==> src/rtl/bcd_disp_pkg.sv <==
// Shared definitions for the BCD display scanner: segment patterns (active-high gfedcba)
// and the digit-slot state encoding.
package bcd_disp_pkg;

  typedef enum logic [1:0] {
    DIG0 = 2'd0,
    DIG1 = 2'd1,
    DIG2 = 2'd2,
    DIG3 = 2'd3
  } digit_t;

  localparam logic [6:0] SEG_0     = 7'h3F;
  localparam logic [6:0] SEG_1     = 7'h06;
  localparam logic [6:0] SEG_2     = 7'h5B;
  localparam logic [6:0] SEG_3     = 7'h4F;
  localparam logic [6:0] SEG_4     = 7'h66;
  localparam logic [6:0] SEG_5     = 7'h6D;
  localparam logic [6:0] SEG_6     = 7'h7D;
  localparam logic [6:0] SEG_7     = 7'h07;
  localparam logic [6:0] SEG_8     = 7'h7F;
  localparam logic [6:0] SEG_9     = 7'h6F;
  localparam logic [6:0] SEG_E     = 7'h79;
  localparam logic [6:0] SEG_BLANK = 7'h00;

endpackage

==> src/rtl/bcd_4digit_display_scan_if.sv <==
// Result-in / display-out bundle of the BCD display scanner.
// master: adder side plus display consumer; slave: the scanner itself.
interface bcd_4digit_display_scan_if;
  logic        load;
  logic [15:0] bcd_in;
  logic        carry_in;
  logic [6:0]  seg;
  logic        dp;
  logic [3:0]  an;
  logic        ovf_led;
  logic        frame_done;

  modport master (
    output load, bcd_in, carry_in,
    input  seg, dp, an, ovf_led, frame_done
  );

  modport slave (
    input  load, bcd_in, carry_in,
    output seg, dp, an, ovf_led, frame_done
  );
endinterface

==> src/rtl/bcd_to_7seg.sv <==
// Combinational BCD nibble to active-high {g,f,e,d,c,b,a} pattern.
// Nibbles 10..15 are not BCD and show 'E'.
module bcd_to_7seg
  import bcd_disp_pkg::*;
(
  input  logic [3:0] nibble,
  output logic [6:0] seg
);

  always_comb begin
    seg = SEG_E;
    case (nibble)
      4'd0:    seg = SEG_0;
      4'd1:    seg = SEG_1;
      4'd2:    seg = SEG_2;
      4'd3:    seg = SEG_3;
      4'd4:    seg = SEG_4;
      4'd5:    seg = SEG_5;
      4'd6:    seg = SEG_6;
      4'd7:    seg = SEG_7;
      4'd8:    seg = SEG_8;
      4'd9:    seg = SEG_9;
      default: seg = SEG_E;
    endcase
  end

endmodule

==> src/rtl/bcd_4digit_display_scan.sv <==
// Time-multiplexed 4-digit 7-segment driver for a packed-BCD sum with frame-synchronous commit.
// Optional LEADING_ZERO_BLANK_EN blanks leading zero digits 3..1.
module bcd_4digit_display_scan
  import bcd_disp_pkg::*;
#(
  parameter int SCAN_DIV       = 50000,
  parameter bit SEG_ACTIVE_LOW = 1'b1,
  parameter bit AN_ACTIVE_LOW  = 1'b1
) (
  input logic                     clk,
  input logic                     rst,
  bcd_4digit_display_scan_if.slave bus
);

  localparam int              CNT_W   = (SCAN_DIV > 1) ? $clog2(SCAN_DIV) : 1;
  localparam logic [CNT_W-1:0] CNT_MAX = CNT_W'(SCAN_DIV - 1);
  localparam logic [3:0]      AN_OFF  = AN_ACTIVE_LOW ? 4'hF : 4'h0;
  localparam logic [6:0]      SEG_OFF = SEG_ACTIVE_LOW ? 7'h7F : 7'h00;
  localparam logic            DP_OFF  = SEG_ACTIVE_LOW;

  logic [CNT_W-1:0] scan_cnt;
  digit_t           digit;
  logic [15:0]      shadow_bcd;
  logic             shadow_carry;
  logic [15:0]      committed_bcd;
  logic             committed_carry;
  logic             pending;

  logic             tick;
  logic             boundary;
  logic [3:0]       nibble;
  logic [6:0]       pattern;
  logic [6:0]       shown;
  logic             blank;
  logic [3:0]       slot_an;
  logic             dp_lit;

  logic [6:0]       seg_q;
  logic             dp_q;
  logic [3:0]       an_q;
  logic             ovf_q;
  logic             frame_done_q;

  assign tick     = (scan_cnt == CNT_MAX);
  assign boundary = tick && (digit == DIG3);

  always_comb begin
    nibble  = committed_bcd[3:0];
    slot_an = 4'b0001;
    case (digit)
      DIG0: begin nibble = committed_bcd[3:0];   slot_an = 4'b0001; end
      DIG1: begin nibble = committed_bcd[7:4];   slot_an = 4'b0010; end
      DIG2: begin nibble = committed_bcd[11:8];  slot_an = 4'b0100; end
      DIG3: begin nibble = committed_bcd[15:12]; slot_an = 4'b1000; end
      default: begin nibble = committed_bcd[3:0]; slot_an = 4'b0001; end
    endcase
  end

  bcd_to_7seg u_dec (
    .nibble (nibble),
    .seg    (pattern)
  );

`ifdef LEADING_ZERO_BLANK_EN
  // A digit is leading only if it and everything above it is zero; an invalid nibble is never zero.
  always_comb begin
    blank = 1'b0;
    case (digit)
      DIG1:    blank = (committed_bcd[15:4]  == 12'd0);
      DIG2:    blank = (committed_bcd[15:8]  == 8'd0);
      DIG3:    blank = (committed_bcd[15:12] == 4'd0);
      default: blank = 1'b0;
    endcase
  end
`else
  assign blank = 1'b0;
`endif

  assign shown  = blank ? SEG_BLANK : pattern;
  assign dp_lit = (digit == DIG3) && committed_carry;

  // Prescaler, digit FSM and the registered display outputs (one cycle behind the slot state).
  always_ff @(posedge clk) begin
    if (rst) begin
      scan_cnt     <= '0;
      digit        <= DIG0;
      seg_q        <= SEG_OFF;
      dp_q         <= DP_OFF;
      an_q         <= AN_OFF;
      ovf_q        <= 1'b0;
      frame_done_q <= 1'b0;
    end else begin
      scan_cnt <= tick ? '0 : scan_cnt + CNT_W'(1);
      if (tick) begin
        case (digit)
          DIG0:    digit <= DIG1;
          DIG1:    digit <= DIG2;
          DIG2:    digit <= DIG3;
          DIG3:    digit <= DIG0;
          default: digit <= DIG0;
        endcase
      end
      seg_q        <= SEG_ACTIVE_LOW ? ~shown : shown;
      dp_q         <= SEG_ACTIVE_LOW ? ~dp_lit : dp_lit;
      an_q         <= AN_ACTIVE_LOW ? ~slot_an : slot_an;
      ovf_q        <= committed_carry;
      frame_done_q <= boundary;
    end
  end

  // New results wait in the shadow until a frame boundary so no frame mixes old and new digits.
  always_ff @(posedge clk) begin
    if (rst) begin
      shadow_bcd      <= '0;
      shadow_carry    <= 1'b0;
      committed_bcd   <= '0;
      committed_carry <= 1'b0;
      pending         <= 1'b0;
    end else if (bus.load && boundary) begin
      committed_bcd   <= bus.bcd_in;
      committed_carry <= bus.carry_in;
      pending         <= 1'b0;
    end else begin
      if (boundary && pending) begin
        committed_bcd   <= shadow_bcd;
        committed_carry <= shadow_carry;
        pending         <= 1'b0;
      end
      if (bus.load) begin
        shadow_bcd   <= bus.bcd_in;
        shadow_carry <= bus.carry_in;
        pending      <= 1'b1;
      end
    end
  end

  assign bus.seg        = seg_q;
  assign bus.dp         = dp_q;
  assign bus.an         = an_q;
  assign bus.ovf_led    = ovf_q;
  assign bus.frame_done = frame_done_q;

endmodule

==> src/flat_wrapper.sv <==
// flat-port wrapper written by rule: the top's interface ports become plain ports
module bcd_4digit_display_scan_flat import bcd_disp_pkg::*;
#(
  parameter int SCAN_DIV       = 50000,
  parameter bit SEG_ACTIVE_LOW = 1'b1,
  parameter bit AN_ACTIVE_LOW  = 1'b1
)
  (clk, rst, bus_load, bus_bcd_in, bus_carry_in, bus_seg, bus_dp, bus_an, bus_ovf_led, bus_frame_done);
  bcd_4digit_display_scan_if bus_i ();
  input logic clk;
  input logic rst;
  input wire logic [$bits(bus_i.load)-1:0] bus_load;
  input wire logic [$bits(bus_i.bcd_in)-1:0] bus_bcd_in;
  input wire logic [$bits(bus_i.carry_in)-1:0] bus_carry_in;
  output wire logic [$bits(bus_i.seg)-1:0] bus_seg;
  output wire logic [$bits(bus_i.dp)-1:0] bus_dp;
  output wire logic [$bits(bus_i.an)-1:0] bus_an;
  output wire logic [$bits(bus_i.ovf_led)-1:0] bus_ovf_led;
  output wire logic [$bits(bus_i.frame_done)-1:0] bus_frame_done;
  assign bus_i.load = bus_load;
  assign bus_i.bcd_in = bus_bcd_in;
  assign bus_i.carry_in = bus_carry_in;
  assign bus_seg = bus_i.seg;
  assign bus_dp = bus_i.dp;
  assign bus_an = bus_i.an;
  assign bus_ovf_led = bus_i.ovf_led;
  assign bus_frame_done = bus_i.frame_done;
  bcd_4digit_display_scan #(.SCAN_DIV(SCAN_DIV), .SEG_ACTIVE_LOW(SEG_ACTIVE_LOW), .AN_ACTIVE_LOW(AN_ACTIVE_LOW)) u_core (.clk(clk), .rst(rst), .bus(bus_i));
endmodule
==> config.mk <==
export PLATFORM = ihp-sg13g2
export DESIGN_NAME = bcd_4digit_display_scan_flat
export DESIGN_NICKNAME = d
export VERILOG_FILES = /design/src/rtl/bcd_disp_pkg.sv /design/src/rtl/bcd_4digit_display_scan_if.sv /design/src/rtl/bcd_to_7seg.sv /design/src/rtl/bcd_4digit_display_scan.sv /design/src/flat_wrapper.sv
export SDC_FILE = /design/constraint.sdc
export NUM_CORES = 1
export LEC_CHECK = 0
export ABC_CLOCK_PERIOD_IN_PS = 3820
export BUFFER_PORTS_ARGS = -buffer_cell sg13g2_buf_4
export CAP_MARGIN = 20
export CELL_PAD_IN_SITES_DETAIL_PLACEMENT = 1
export CELL_PAD_IN_SITES_GLOBAL_PLACEMENT = 2
export CORE_MARGIN = 22
export CORE_UTILIZATION = 43
export DETAILED_ROUTE_END_ITERATION = 7
export PLACE_DENSITY_LB_ADDON = 0.3
export SETUP_SLACK_MARGIN = 0.4
export SYNTH_ARGS = -nofsm -noshare
export SYNTH_HDL_FRONTEND = slang
export SYNTH_SLANG_ARGS = --single-unit
export TNS_END_PERCENT = 50
==> constraint.sdc <==
create_clock -name clk -period 3.82 [get_ports clk]
set_input_delay 0.764 -clock clk [delete_from_list [all_inputs] [get_ports clk]]
set_output_delay 0.764 -clock clk [all_outputs]
set_load 0.01 [all_outputs]
==> metrics.cfg, run 1 <==
[run_status]
failed_checks = fanout limit
status = finished with violations

[routing]
viasPerCell = 5.362
routedWlPerCell_um = 22.22
dr_total_vias = 2649
first_pass_iters = 4
routed_wl_um = 10980
remaining_drc_errors = 0
drt_iter0_markers = 82
antenna_left = 0

[setup_path]
worstSetupStartpointType = register
crit_type = register to register
cp_slowest_cell = nand4_1
crit_path_end_kind = register
path_common_cell = buf_1
crit_required_ns = 4.03
cp_cell_sequence = nand4_1 > or4_2 > nor3_2 > buf_1 > buf_1 > buf_1 > buf_1 > nand2_1 > a21oi_1
crit_arrival_ns = 2.33
crit_fanout = 8
max_stage_delay_ns = 0.40

[power]
total_power_uw = 1557
p_leak_uw = 0.3935
powerDensity_nw_per_um2 = 209.7
peakVddDrop_mv = 4.086

[global_routing]
overflow = 0
antenna_found_initial = 0
grtUsageTotal_pct = 5.881
grt_max_degree = 17
grt_first_pass_wirelength_um = 17730
grt_pass1_vias = 2924

[timing]
maxSlewViolCount = 0
setup_viol = 0
max-slew-margin-rel_pct = 80.14
clock_skew_ns = 0.006277
drv_fanout = 1
fin_crit_sh_pct = 55.57
tns_ns = 0
fmax_ghz = 0.4711
period_needed_ns = 2.123
rsz0062_at_grt = no
tightest_slew_ns = 0.4981
hold_viol_final = 0

[cells_and_area]
n_antenna_cell = 0
multi_input_area_um2 = 2442
drive_above_1_share_pct = 10.73
nFillCells = 964
design_area_um2 = 7426
regArea_um2 = 3282
nNetsFinal = 503
area_growth_pct = 21.17
final_util_pct = 53.24

[floorplanning]
initial_core_util_pct = 43.94
coreArea_um2 = 13950
rows = 31
taps = 0
die_area_um2 = 26700
num_io_pins = 34
fp.dieH_um = 163.4
die_w_um = 163.4

[clocking]
cts_hold_buf = 0
htree_levels = 4
cts_setup_buffers = 0
cts_made_buffers = 17
clockRootBuffer = buf_4
cts_tree = built
cts_resized = 0
clock_latency_ns = 0.33
cts.reportedPaths.clkPinSlew_ns = 0.03
ctsLongestPathBuffers = 2
clkSinkCount = 67

[synthesis]
synth_area_per_cell_um2 = 17.07
synth-seq-area-share_pct = 53.55
yosys_most_used_dff = dfrbpq_1
yosys.cell_types.count = 29
netlist_area_um2 = 6129
synthCells = 359
yosysWarnings = 1
synth-seq-cells = 67

[placed_design]
place_area_um2 = 6964
gp_congestion = 0.4980
hpwl_um = 8405
port_buffers = 33

[job]
drv_cap = 0

[min_path]
hp-class = register to register

placed cells by master (no fill, tap or decap), types with 5 or more instances in the layout:
cell type,count
a21oi_1,39
buf_1,31
buf_4,34
buf_8,16
dfrbpq_1,67
inv_1,22
nand2_1,57
nand2b_1,16
nand3_1,22
nand4_1,5
nor2_1,34
o21ai_1,39
tiehi,67
xnor2_1,9
xor2_1,9
area by class of cell:
class	instances	share of cell area (%)
sequential	67	44.20
multi-input combinational	257	32.89
timing repair buffer	64	9.480
tie	67	6.548
clock buffer	17	5.277
clock inverter	13	0.9528
inverter	9	0.6597
kinds of logic (layout without fill, tap and decap cells):
kind of cell	Yosys count	count (layout)	share of synthesized area, %
simple gates	153	153	20.84
compound gates	82	82	12.25
flops	67	67	53.55
buf+inv	34	103	6.483
xor+xnor	18	18	4.263
mux	4	4	2.487
other cells	1	67	0.1184
worst paths after layout:
path / startpoint / endpoint / slack (ns) / cells past startpoint
max: u_core.scan_cnt[0] / u_core.committed_bcd[14] / 1.70 / 9
min: u_core.committed_carry / u_core.bus.dp / 0.26 / 1
max reg2reg: u_core.scan_cnt[0] / u_core.committed_bcd[14] / 1.70 / 9
min reg2reg: u_core.committed_carry / u_core.bus.dp / 0.26 / 1
registers in the layout (all words and copies together) (netlist names):
signal and cells:
u_core.bus.frame_done 1, u_core.bus.ovf_led 1, u_core.bus.an 4, u_core.scan_cnt 16, u_core.pending 1, u_core.committed_carry 1, u_core.digit 2, u_core.shadow_bcd 16
u_core.bus.dp 1, u_core.bus.seg 7, u_core.shadow_carry 1, u_core.committed_bcd 16
critical path, delay by kind of cell (launching register included):
| family | cells | cell delay (ns) |
|---|---|---|
| flip-flops | 1 | 0.23 |
| AO/OA/AOI/OAI | 1 | 0.07 |
| buffers and inverters | 4 | 0.71 |
| AND/OR/NAND/NOR | 4 | 1.01 |
metrics by stage:
| step | std cells | worst slack, ns | hold WS, ns |
|---|---|---|---|
| after floorplan | 425 | 2.285 | 0.2359 |
| after global placement | 464 | 1.791 | 0.2469 |
| after detailed placement | 464 | 1.693 | 0.2556 |
| after CTS | 494 | 1.679 | 0.2583 |
| after global routing | 494 | 1.477 | 0.2671 |
| final | 494 | 1.697 | 0.2566 |
Yosys cell counts (2+ instances only):
cell	count	area, um2
and2_1	2	18.14
buf_2	3	27.22
nand2b_1	16	145.2
nor4_1	3	32.66
buf_8	9	212.3
or2_1	2	18.14
xnor2_1	9	130.6
buf_1	11	79.83
nand3_1	22	199.6
dfrbpq_1	67	3282
xor2_1	9	130.6
a21oi_1	39	353.8
buf_4	2	29.03
nand2_1	57	413.7
inv_1	9	48.99
o21ai_1	39	353.8
mux4_1	4	152.4
nand4_1	5	54.43
a22oi_1	4	43.39
nor3_1	4	36.29
nor2_1	34	246.8
nor2b_1	2	18.14
layer usage:
layer	wire, um	track usage [%]	vias up
Metal1	-	-	1463
Metal2	5941	14.50	1176
Metal3	5002	9.592	10
Metal4	35	0	0
Metal5	0	0	-
report_power, final:
part	internal (uW)	switching [uW]
sequential	957	5.70
clock	325	206
combinational	24.1	38.8
Power figures use the tool's default switching activity.
==> run 2, diff against run 1 <==
Settings changed: ABC_AREA set to 1, ABC_CLOCK_PERIOD_IN_PS 3820 to 1800, CORE_UTILIZATION 43 to 35.
Clock period 3.82 ns to 1.8 ns, I/O delays scaled along.
==> metrics.cfg, run 2 <==
[run_status]
status = finished with violations  ; unchanged
failed_checks = fanout limit  ; unchanged

[cells_and_area]
final_common_cell = tiehi
drive_above_1_share_pct = 22.18  ; was 10.73%
area_growth_pct = 39.47  ; was 21.17%
nNetsFinal = 559  ; was 503
n_antenna_cell = 0  ; unchanged
nFillCells = 1108  ; was 964
top_regs = u_core.committed_bcd: 16 flops, u_core.scan_cnt: 16 flops, u_core.shadow_bcd: 16 flops  ; unchanged
finalNonFillerCells = 550  ; was 494
final_cell_mix = tiehi, buf_1, o21ai_1  ; was dfrbpq_1, tiehi, nand2_1
final_util_pct = 49.72  ; was 53.24%

[clocking]
clkSinkCount = 67  ; unchanged
htree_levels = 4  ; unchanged
clockRootBuffer = buf_4  ; unchanged
cts_made_buffers = 17  ; unchanged
clock_latency_ns = 0.34  ; was 0.33 ns
cts_hold_buf = 0  ; unchanged
cts.reportedPaths.clkPinSlew_ns = 0.03  ; about the same
cts_tree = built  ; unchanged
ctsLongestPathBuffers = 2  ; unchanged

[floorplanning]
initial_core_util_pct = 35.65  ; was 43.94%
die_area_um2 = 29200  ; was 26700 um2
fp.dieH_um = 170.9  ; was 163.4 um
die_w_um = 170.9  ; was 163.4 um
coreArea_um2 = 15810  ; was 13950 um2
taps = 0  ; unchanged
num_io_pins = 34  ; unchanged
rows = 33  ; was 31

[timing]
drv_fanout = 1  ; unchanged
maxSlewViolCount = 0  ; unchanged
period_needed_ns = 1.460  ; was 2.123 ns
holdWs_ns = 0.1936  ; was 0.2566 ns
tns_ns = 0  ; unchanged
rsz0062_at_grt = yes  ; was no
clock_skew_ns = 0.008541  ; was 0.006277 ns
max-slew-margin-rel_pct = 91.05  ; was 80.14%
fmax_ghz = 0.6849  ; was 0.4711 GHz
tightest_slew_ns = 0.2243  ; was 0.4981 ns
setup_viol = 0  ; unchanged
hold_viol_final = 0  ; unchanged
fin_crit_sh_pct = 81.11  ; was 55.57%

[synthesis]
yosysTopAreaCell = dfrbpq_1  ; unchanged
yosys_most_used_dff = dfrbpq_1  ; unchanged
netlist_area_um2 = 5636  ; was 6129 um2
netlist.area_leader.share_pct = 58.24  ; was 53.55%
yosysWarnings = 1  ; unchanged
yosysMostFrequentCell = dfrbpq_1  ; unchanged
synth-seq-cells = 67  ; unchanged
synthCells = 353  ; was 359
synthTopCellsByCount = dfrbpq_1, o21ai_1, inv_1  ; was dfrbpq_1, nand2_1, a21oi_1, o21ai_1, nor2_1
yosys.cell_types.count = 23  ; was 29
synth_area_per_cell_um2 = 15.96  ; was 17.07 um2
synth-seq-area-share_pct = 58.24  ; was 53.55%
synthTopCellsByArea = dfrbpq_1, o21ai_1, a21oi_1  ; was dfrbpq_1, nand2_1, a21oi_1

[routing]
viasPerCell = 4.984  ; was 5.362
remaining_drc_errors = 0  ; unchanged
dr_total_vias = 2741  ; was 2649
routedWlPerCell_um = 21.00  ; was 22.22 um
antenna_left = 0  ; unchanged
first_pass_iters = 4  ; unchanged
drt_iter0_markers = 80  ; was 82
routed_wl_um = 11550  ; was 10980 um

[setup_path]
worstSetupStartpointType = register  ; unchanged
crit_arrival_ns = 1.67  ; was 2.33 ns
crit_fanout = 3  ; was 8
crit_required_ns = 2.01  ; was 4.03 ns
crit_path_end_kind = register  ; unchanged
crit_type = register to register  ; unchanged

[global_routing]
antenna_found_initial = 0  ; unchanged
grt_pass1_vias = 3008  ; was 2924
grt_max_degree = 17  ; unchanged
grtUsageTotal_pct = 5.546  ; was 5.881%
grt_first_pass_wirelength_um = 18290  ; was 17730 um
overflow = 0  ; unchanged

[power]
p_leak_uw = 0.4900  ; was 0.3935 uW
powerDensity_nw_per_um2 = 423.8  ; was 209.7 nW/um2
peakVddDrop_mv = 12.86  ; was 4.086 mV

[min_path]
hp-class = input port to register  ; was register to register

[placed_design]
dp.cells = 464  ; unchanged
gp_congestion = 0.4842  ; was 0.4980
port_buffers = 33  ; unchanged
hpwl_um = 8295  ; was 8405 um

[job]
drv_cap = 0  ; unchanged

run 2: cell types whose count changed after synthesis, sizes merged, moves of 11 or more:
cell and delta:
inv +38, nand2 -11, nand2b -15, nand3 -14, nor3 +18, o21ai +17
run 2: what timing repair did:
action | 4_1_cts | 5_1_grt
setup buffers | 36 | 20
setup endpoints to repair | 38 | 53
hold endpoints to repair | 0 | 0
gates resized for setup | 32 | 35
pin swaps | 16 | 29
run 2: cell families after synthesis:
logic type,share of synthesized area [%]
other,0.1288
DFF,58.24
and+or+nand+nor,18.84
buffers and inverters,6.600
AOI/OAI and AO/OA,16.19
run 2: worst paths after layout:
check	depth (start not counted)	start	slack, ns	endpoint
setup / recovery	15	u_core.scan_cnt[11]	0.34	u_core.digit[0]
hold / removal	2	rst	0.19	u_core.bus.seg[6]
setup reg to reg	15	u_core.scan_cnt[11]	0.34	u_core.digit[0]
hold reg to reg	1	u_core.scan_cnt[0]	0.27	u_core.scan_cnt[0]
run 2: metrics by stage:
step	total power [uW]	area, um2	setup slack [ns]
6_report	3331	7860	0.3399
5_1_grt	3449	7860	0.2425
4_1_cts	3344	7548	0.3882
3_5_place_dp	2198	6710	0.1185
3_3_place_gp	2193	6710	0.2367
2_1_floorplan	2130	6115	0.4180
run 2: per-layer routing:
metal / track usage (%) / wire length, um
Metal3: 9.130 / 5111
Metal4: 0 / 102
Metal5: 0 / 0
Metal2: 13.56 / 6337
run 2: area by class of cell:
class,count,area (um2),area share (%)
clock buffer,17,391.9,4.986
clock inverter,13,70.76,0.9003
inverter,47,275.8,3.509
multi-input combinational,223,2072,26.36
sequential,67,3306,42.06
tie,67,486.3,6.187
timing repair buffer,116,1257,16.00
run 2: report_power, final:
group          switching (uW)  total (uW)  internal [uW]
Clock                     442        1130            692
Sequential               7.57        2040           2040
Combinational            89.1         155           65.4
Total                     538        3330           2790
run 2: critical path, cell delays in order (launching register included):
cell      delay [ns]
dfrbpq_2        0.19
inv_2           0.03
nand4_1         0.15
nor3_2          0.14
buf_1           0.10
buf_1           0.06
buf_1           0.07
buf_1           0.06
buf_1           0.06
buf_1           0.06
buf_2           0.07
buf_1           0.06
buf_1           0.06
buf_2           0.07
a21oi_2         0.05
nor3_2          0.08
==> run 3, diff against run 2 <==
Settings changed: ABC_CLOCK_PERIOD_IN_PS 1800 to 1300.
Clock period 1.8 ns to 1.3 ns, I/O delays scaled along.
==> metrics.cfg, run 3 (same netlist as run 2, synthesis figures left out) <==
[global_routing]
grt_pass1_vias = 3126  ; was 3008
overflow = 0  ; unchanged
grt_first_pass_wirelength_um = 18940  ; was 18290 um
grt_max_degree = 17  ; unchanged
grtUsagemetal3_pct = 9.504  ; was 9.130%
grtUsageTotal_pct = 5.731  ; was 5.546%
gr-usage-metal4_pct = 0  ; unchanged
busiest_layer = Metal2  ; unchanged
use_metal2_pct = 13.92  ; was 13.56%
antenna_found_initial = 0  ; unchanged

[timing]
fmax_ghz = 0.7433  ; was 0.6849 GHz
rsz0062_at_grt = yes  ; unchanged
fin_crit_sh_pct = 103.5  ; was 81.11%
worst_slack_ns = -0.04535  ; was 0.3399 ns
maxSlewViolCount = 0  ; unchanged
setup_viol = 7  ; was 0
drv_fanout = 1  ; unchanged
hold_viol_final = 0  ; unchanged
period_needed_ns = 1.345  ; was 1.460 ns
max-slew-margin-rel_pct = 92.30  ; was 91.05%
clock_skew_ns = 0.005559  ; was 0.008541 ns
holdWs_ns = 0.1277  ; was 0.1936 ns
tightest_slew_ns = 0.1930  ; was 0.2243 ns

[setup_path]
crit_arrival_ns = 1.56  ; was 1.67 ns
crit_type = register to register  ; unchanged
crit_required_ns = 1.52  ; was 2.01 ns
crit_path_end_kind = register  ; unchanged
startpoint = u_core.scan_cnt[0]  ; was u_core.scan_cnt[11]
crit_fanout = 4  ; was 3
cp_slowest_cell = dfrbpq_2  ; unchanged
reg2reg_from = u_core.scan_cnt[0]  ; was u_core.scan_cnt[11]
worstSetupStartpointType = register  ; unchanged
r2r_setup_slack_ns = -0.05  ; was 0.34 ns
cp_cell_sequence = nand2_2 > nor3_2 > nand4_1 > nor3_2 > nand4_1 > nor3_2 > nand2_2 > nand2_2 > nor2b_2  ; was inv_2 > nand4_1 > nor3_2 > buf_1 > buf_1 > buf_1 > buf_1 > buf_1 > buf_1 > buf_2 > buf_1 > buf_1 > buf_2 > a21oi_2 > nor3_2
max_stage_delay_ns = 0.19  ; about the same

[clocking]
clockRootBuffer = buf_4  ; unchanged
clkSinkCount = 67  ; unchanged
ctsLongestPathBuffers = 2  ; unchanged
htree_levels = 4  ; unchanged
cts_hold_buf = 0  ; unchanged
clock_latency_ns = 0.34  ; about the same
cts_tree = built  ; unchanged
cts_made_buffers = 17  ; unchanged
cts.reportedPaths.clkPinSlew_ns = 0.04  ; was 0.03 ns

[cells_and_area]
final_cell_mix = tiehi, buf_1, o21ai_1  ; unchanged
nFillCells = 1096  ; was 1108
n_antenna_cell = 0  ; unchanged
finalNonFillerCells = 561  ; was 550
final_common_cell = tiehi  ; unchanged
area_growth_pct = 45.36  ; was 39.47%
drive_above_1_share_pct = 26.02  ; was 22.18%
nNetsFinal = 570  ; was 559
top_regs = u_core.committed_bcd: 16 flops, u_core.scan_cnt: 16 flops, u_core.shadow_bcd: 16 flops  ; unchanged

[routing]
routedWlPerCell_um = 21.56  ; was 21.00 um
antenna_left = 0  ; unchanged
viasPerCell = 5.150  ; was 4.984
dr_total_vias = 2889  ; was 2741
drt_iter0_markers = 113  ; was 80
routed_wl_um = 12100  ; was 11550 um
first_pass_iters = 4  ; unchanged
remaining_drc_errors = 0  ; unchanged

[placed_design]
dp.cells = 502  ; was 464
port_buffers = 33  ; unchanged
hpwl_um = 8965  ; was 8295 um
gp_congestion = 0.4839  ; was 0.4842

[floorplanning]
initial_core_util_pct = 35.65  ; unchanged
die_w_um = 170.9  ; unchanged
coreArea_um2 = 15810  ; unchanged
rows = 33  ; unchanged
die_area_um2 = 29200  ; unchanged
taps = 0  ; unchanged
num_io_pins = 34  ; unchanged
fp.dieH_um = 170.9  ; unchanged

[run_status]
status = finished with violations  ; unchanged
failed_checks = fanout limit, setup timing  ; was fanout limit

[job]
drv_cap = 0  ; unchanged

[power]
powerDensity_nw_per_um2 = 568.6  ; was 423.8 nW/um2
peakVddDrop_mv = 13.18  ; was 12.86 mV
total_power_uw = 4658  ; was 3331 uW
p_leak_uw = 0.4739  ; was 0.4900 uW

[min_path]
min-delay-start = bus_bcd_in[7]  ; was rst
hp-class = input port to register  ; unchanged

==> run 3: area by class of cell <==
type                            instances  area, um2  share of cell area (%)
Tie cell                               67      486.3                   5.936
Inverter                               47      286.7                   3.499
Multi-Input combinational cell        223       2114                   25.80
Clock buffer                           17      391.9                   4.784
Timing Repair Buffer                  127       1537                   18.76
Clock inverter                         13      70.76                  0.8638
Sequential cell                        67       3306                   40.35
==> run 3: metal layers <==
layer	up-vias	share of wire, %	wire, um
Metal1	1569	-	-
Metal2	1302	55	6608
Metal3	18	45	5439
Metal4	0	0.41	49
Metal5	-	0	0
==> run 3: repair_timing <==
action,4_1_cts,5_1_grt
endpoints found under the setup margin,60,66
gates resized for setup,41,36
setup buffers,17,12
pin swaps,19,25
==> run 3: critical path: cells and delay by family (launching register included) <==
| kind | cells | cell delay [ns] |
|---|---|---|
| and+or+nand+nor | 9 | 1.05 |
| DFF | 1 | 0.19 |
==> run 3: power breakdown <==
| part | internal [uW] | switching [uW] |
|---|---|---|
| clock network | 957 | 633 |
| registers | 2820 | 11.0 |
| logic | 109 | 128 |
==> run 3: final timing paths <==
check | endpoint | cells after the start
setup / recovery | u_core.scan_cnt[15] | 9
setup reg to reg | u_core.scan_cnt[15] | 9
hold / removal | u_core.shadow_bcd[7] | 3
hold reg to reg | u_core.bus.dp | 1
==> run 3: stage by stage <==
step | TNS, ns | cell area, um2 | utilization [%] | setup slack [ns]
final | -0.1006 | 8192 | 51.83 | -0.04535
after global routing | -2.887 | 8192 | 51.83 | -0.1569
after floorplan | -0.1048 | 6178 | - | -0.07178
after detailed placement | -0.4761 | 7163 | 45.32 | -0.05106
after CTS | -0.08362 | 7956 | 50.33 | -0.01629
after global placement | 0 | 7163 | 45.32 | 0.03432
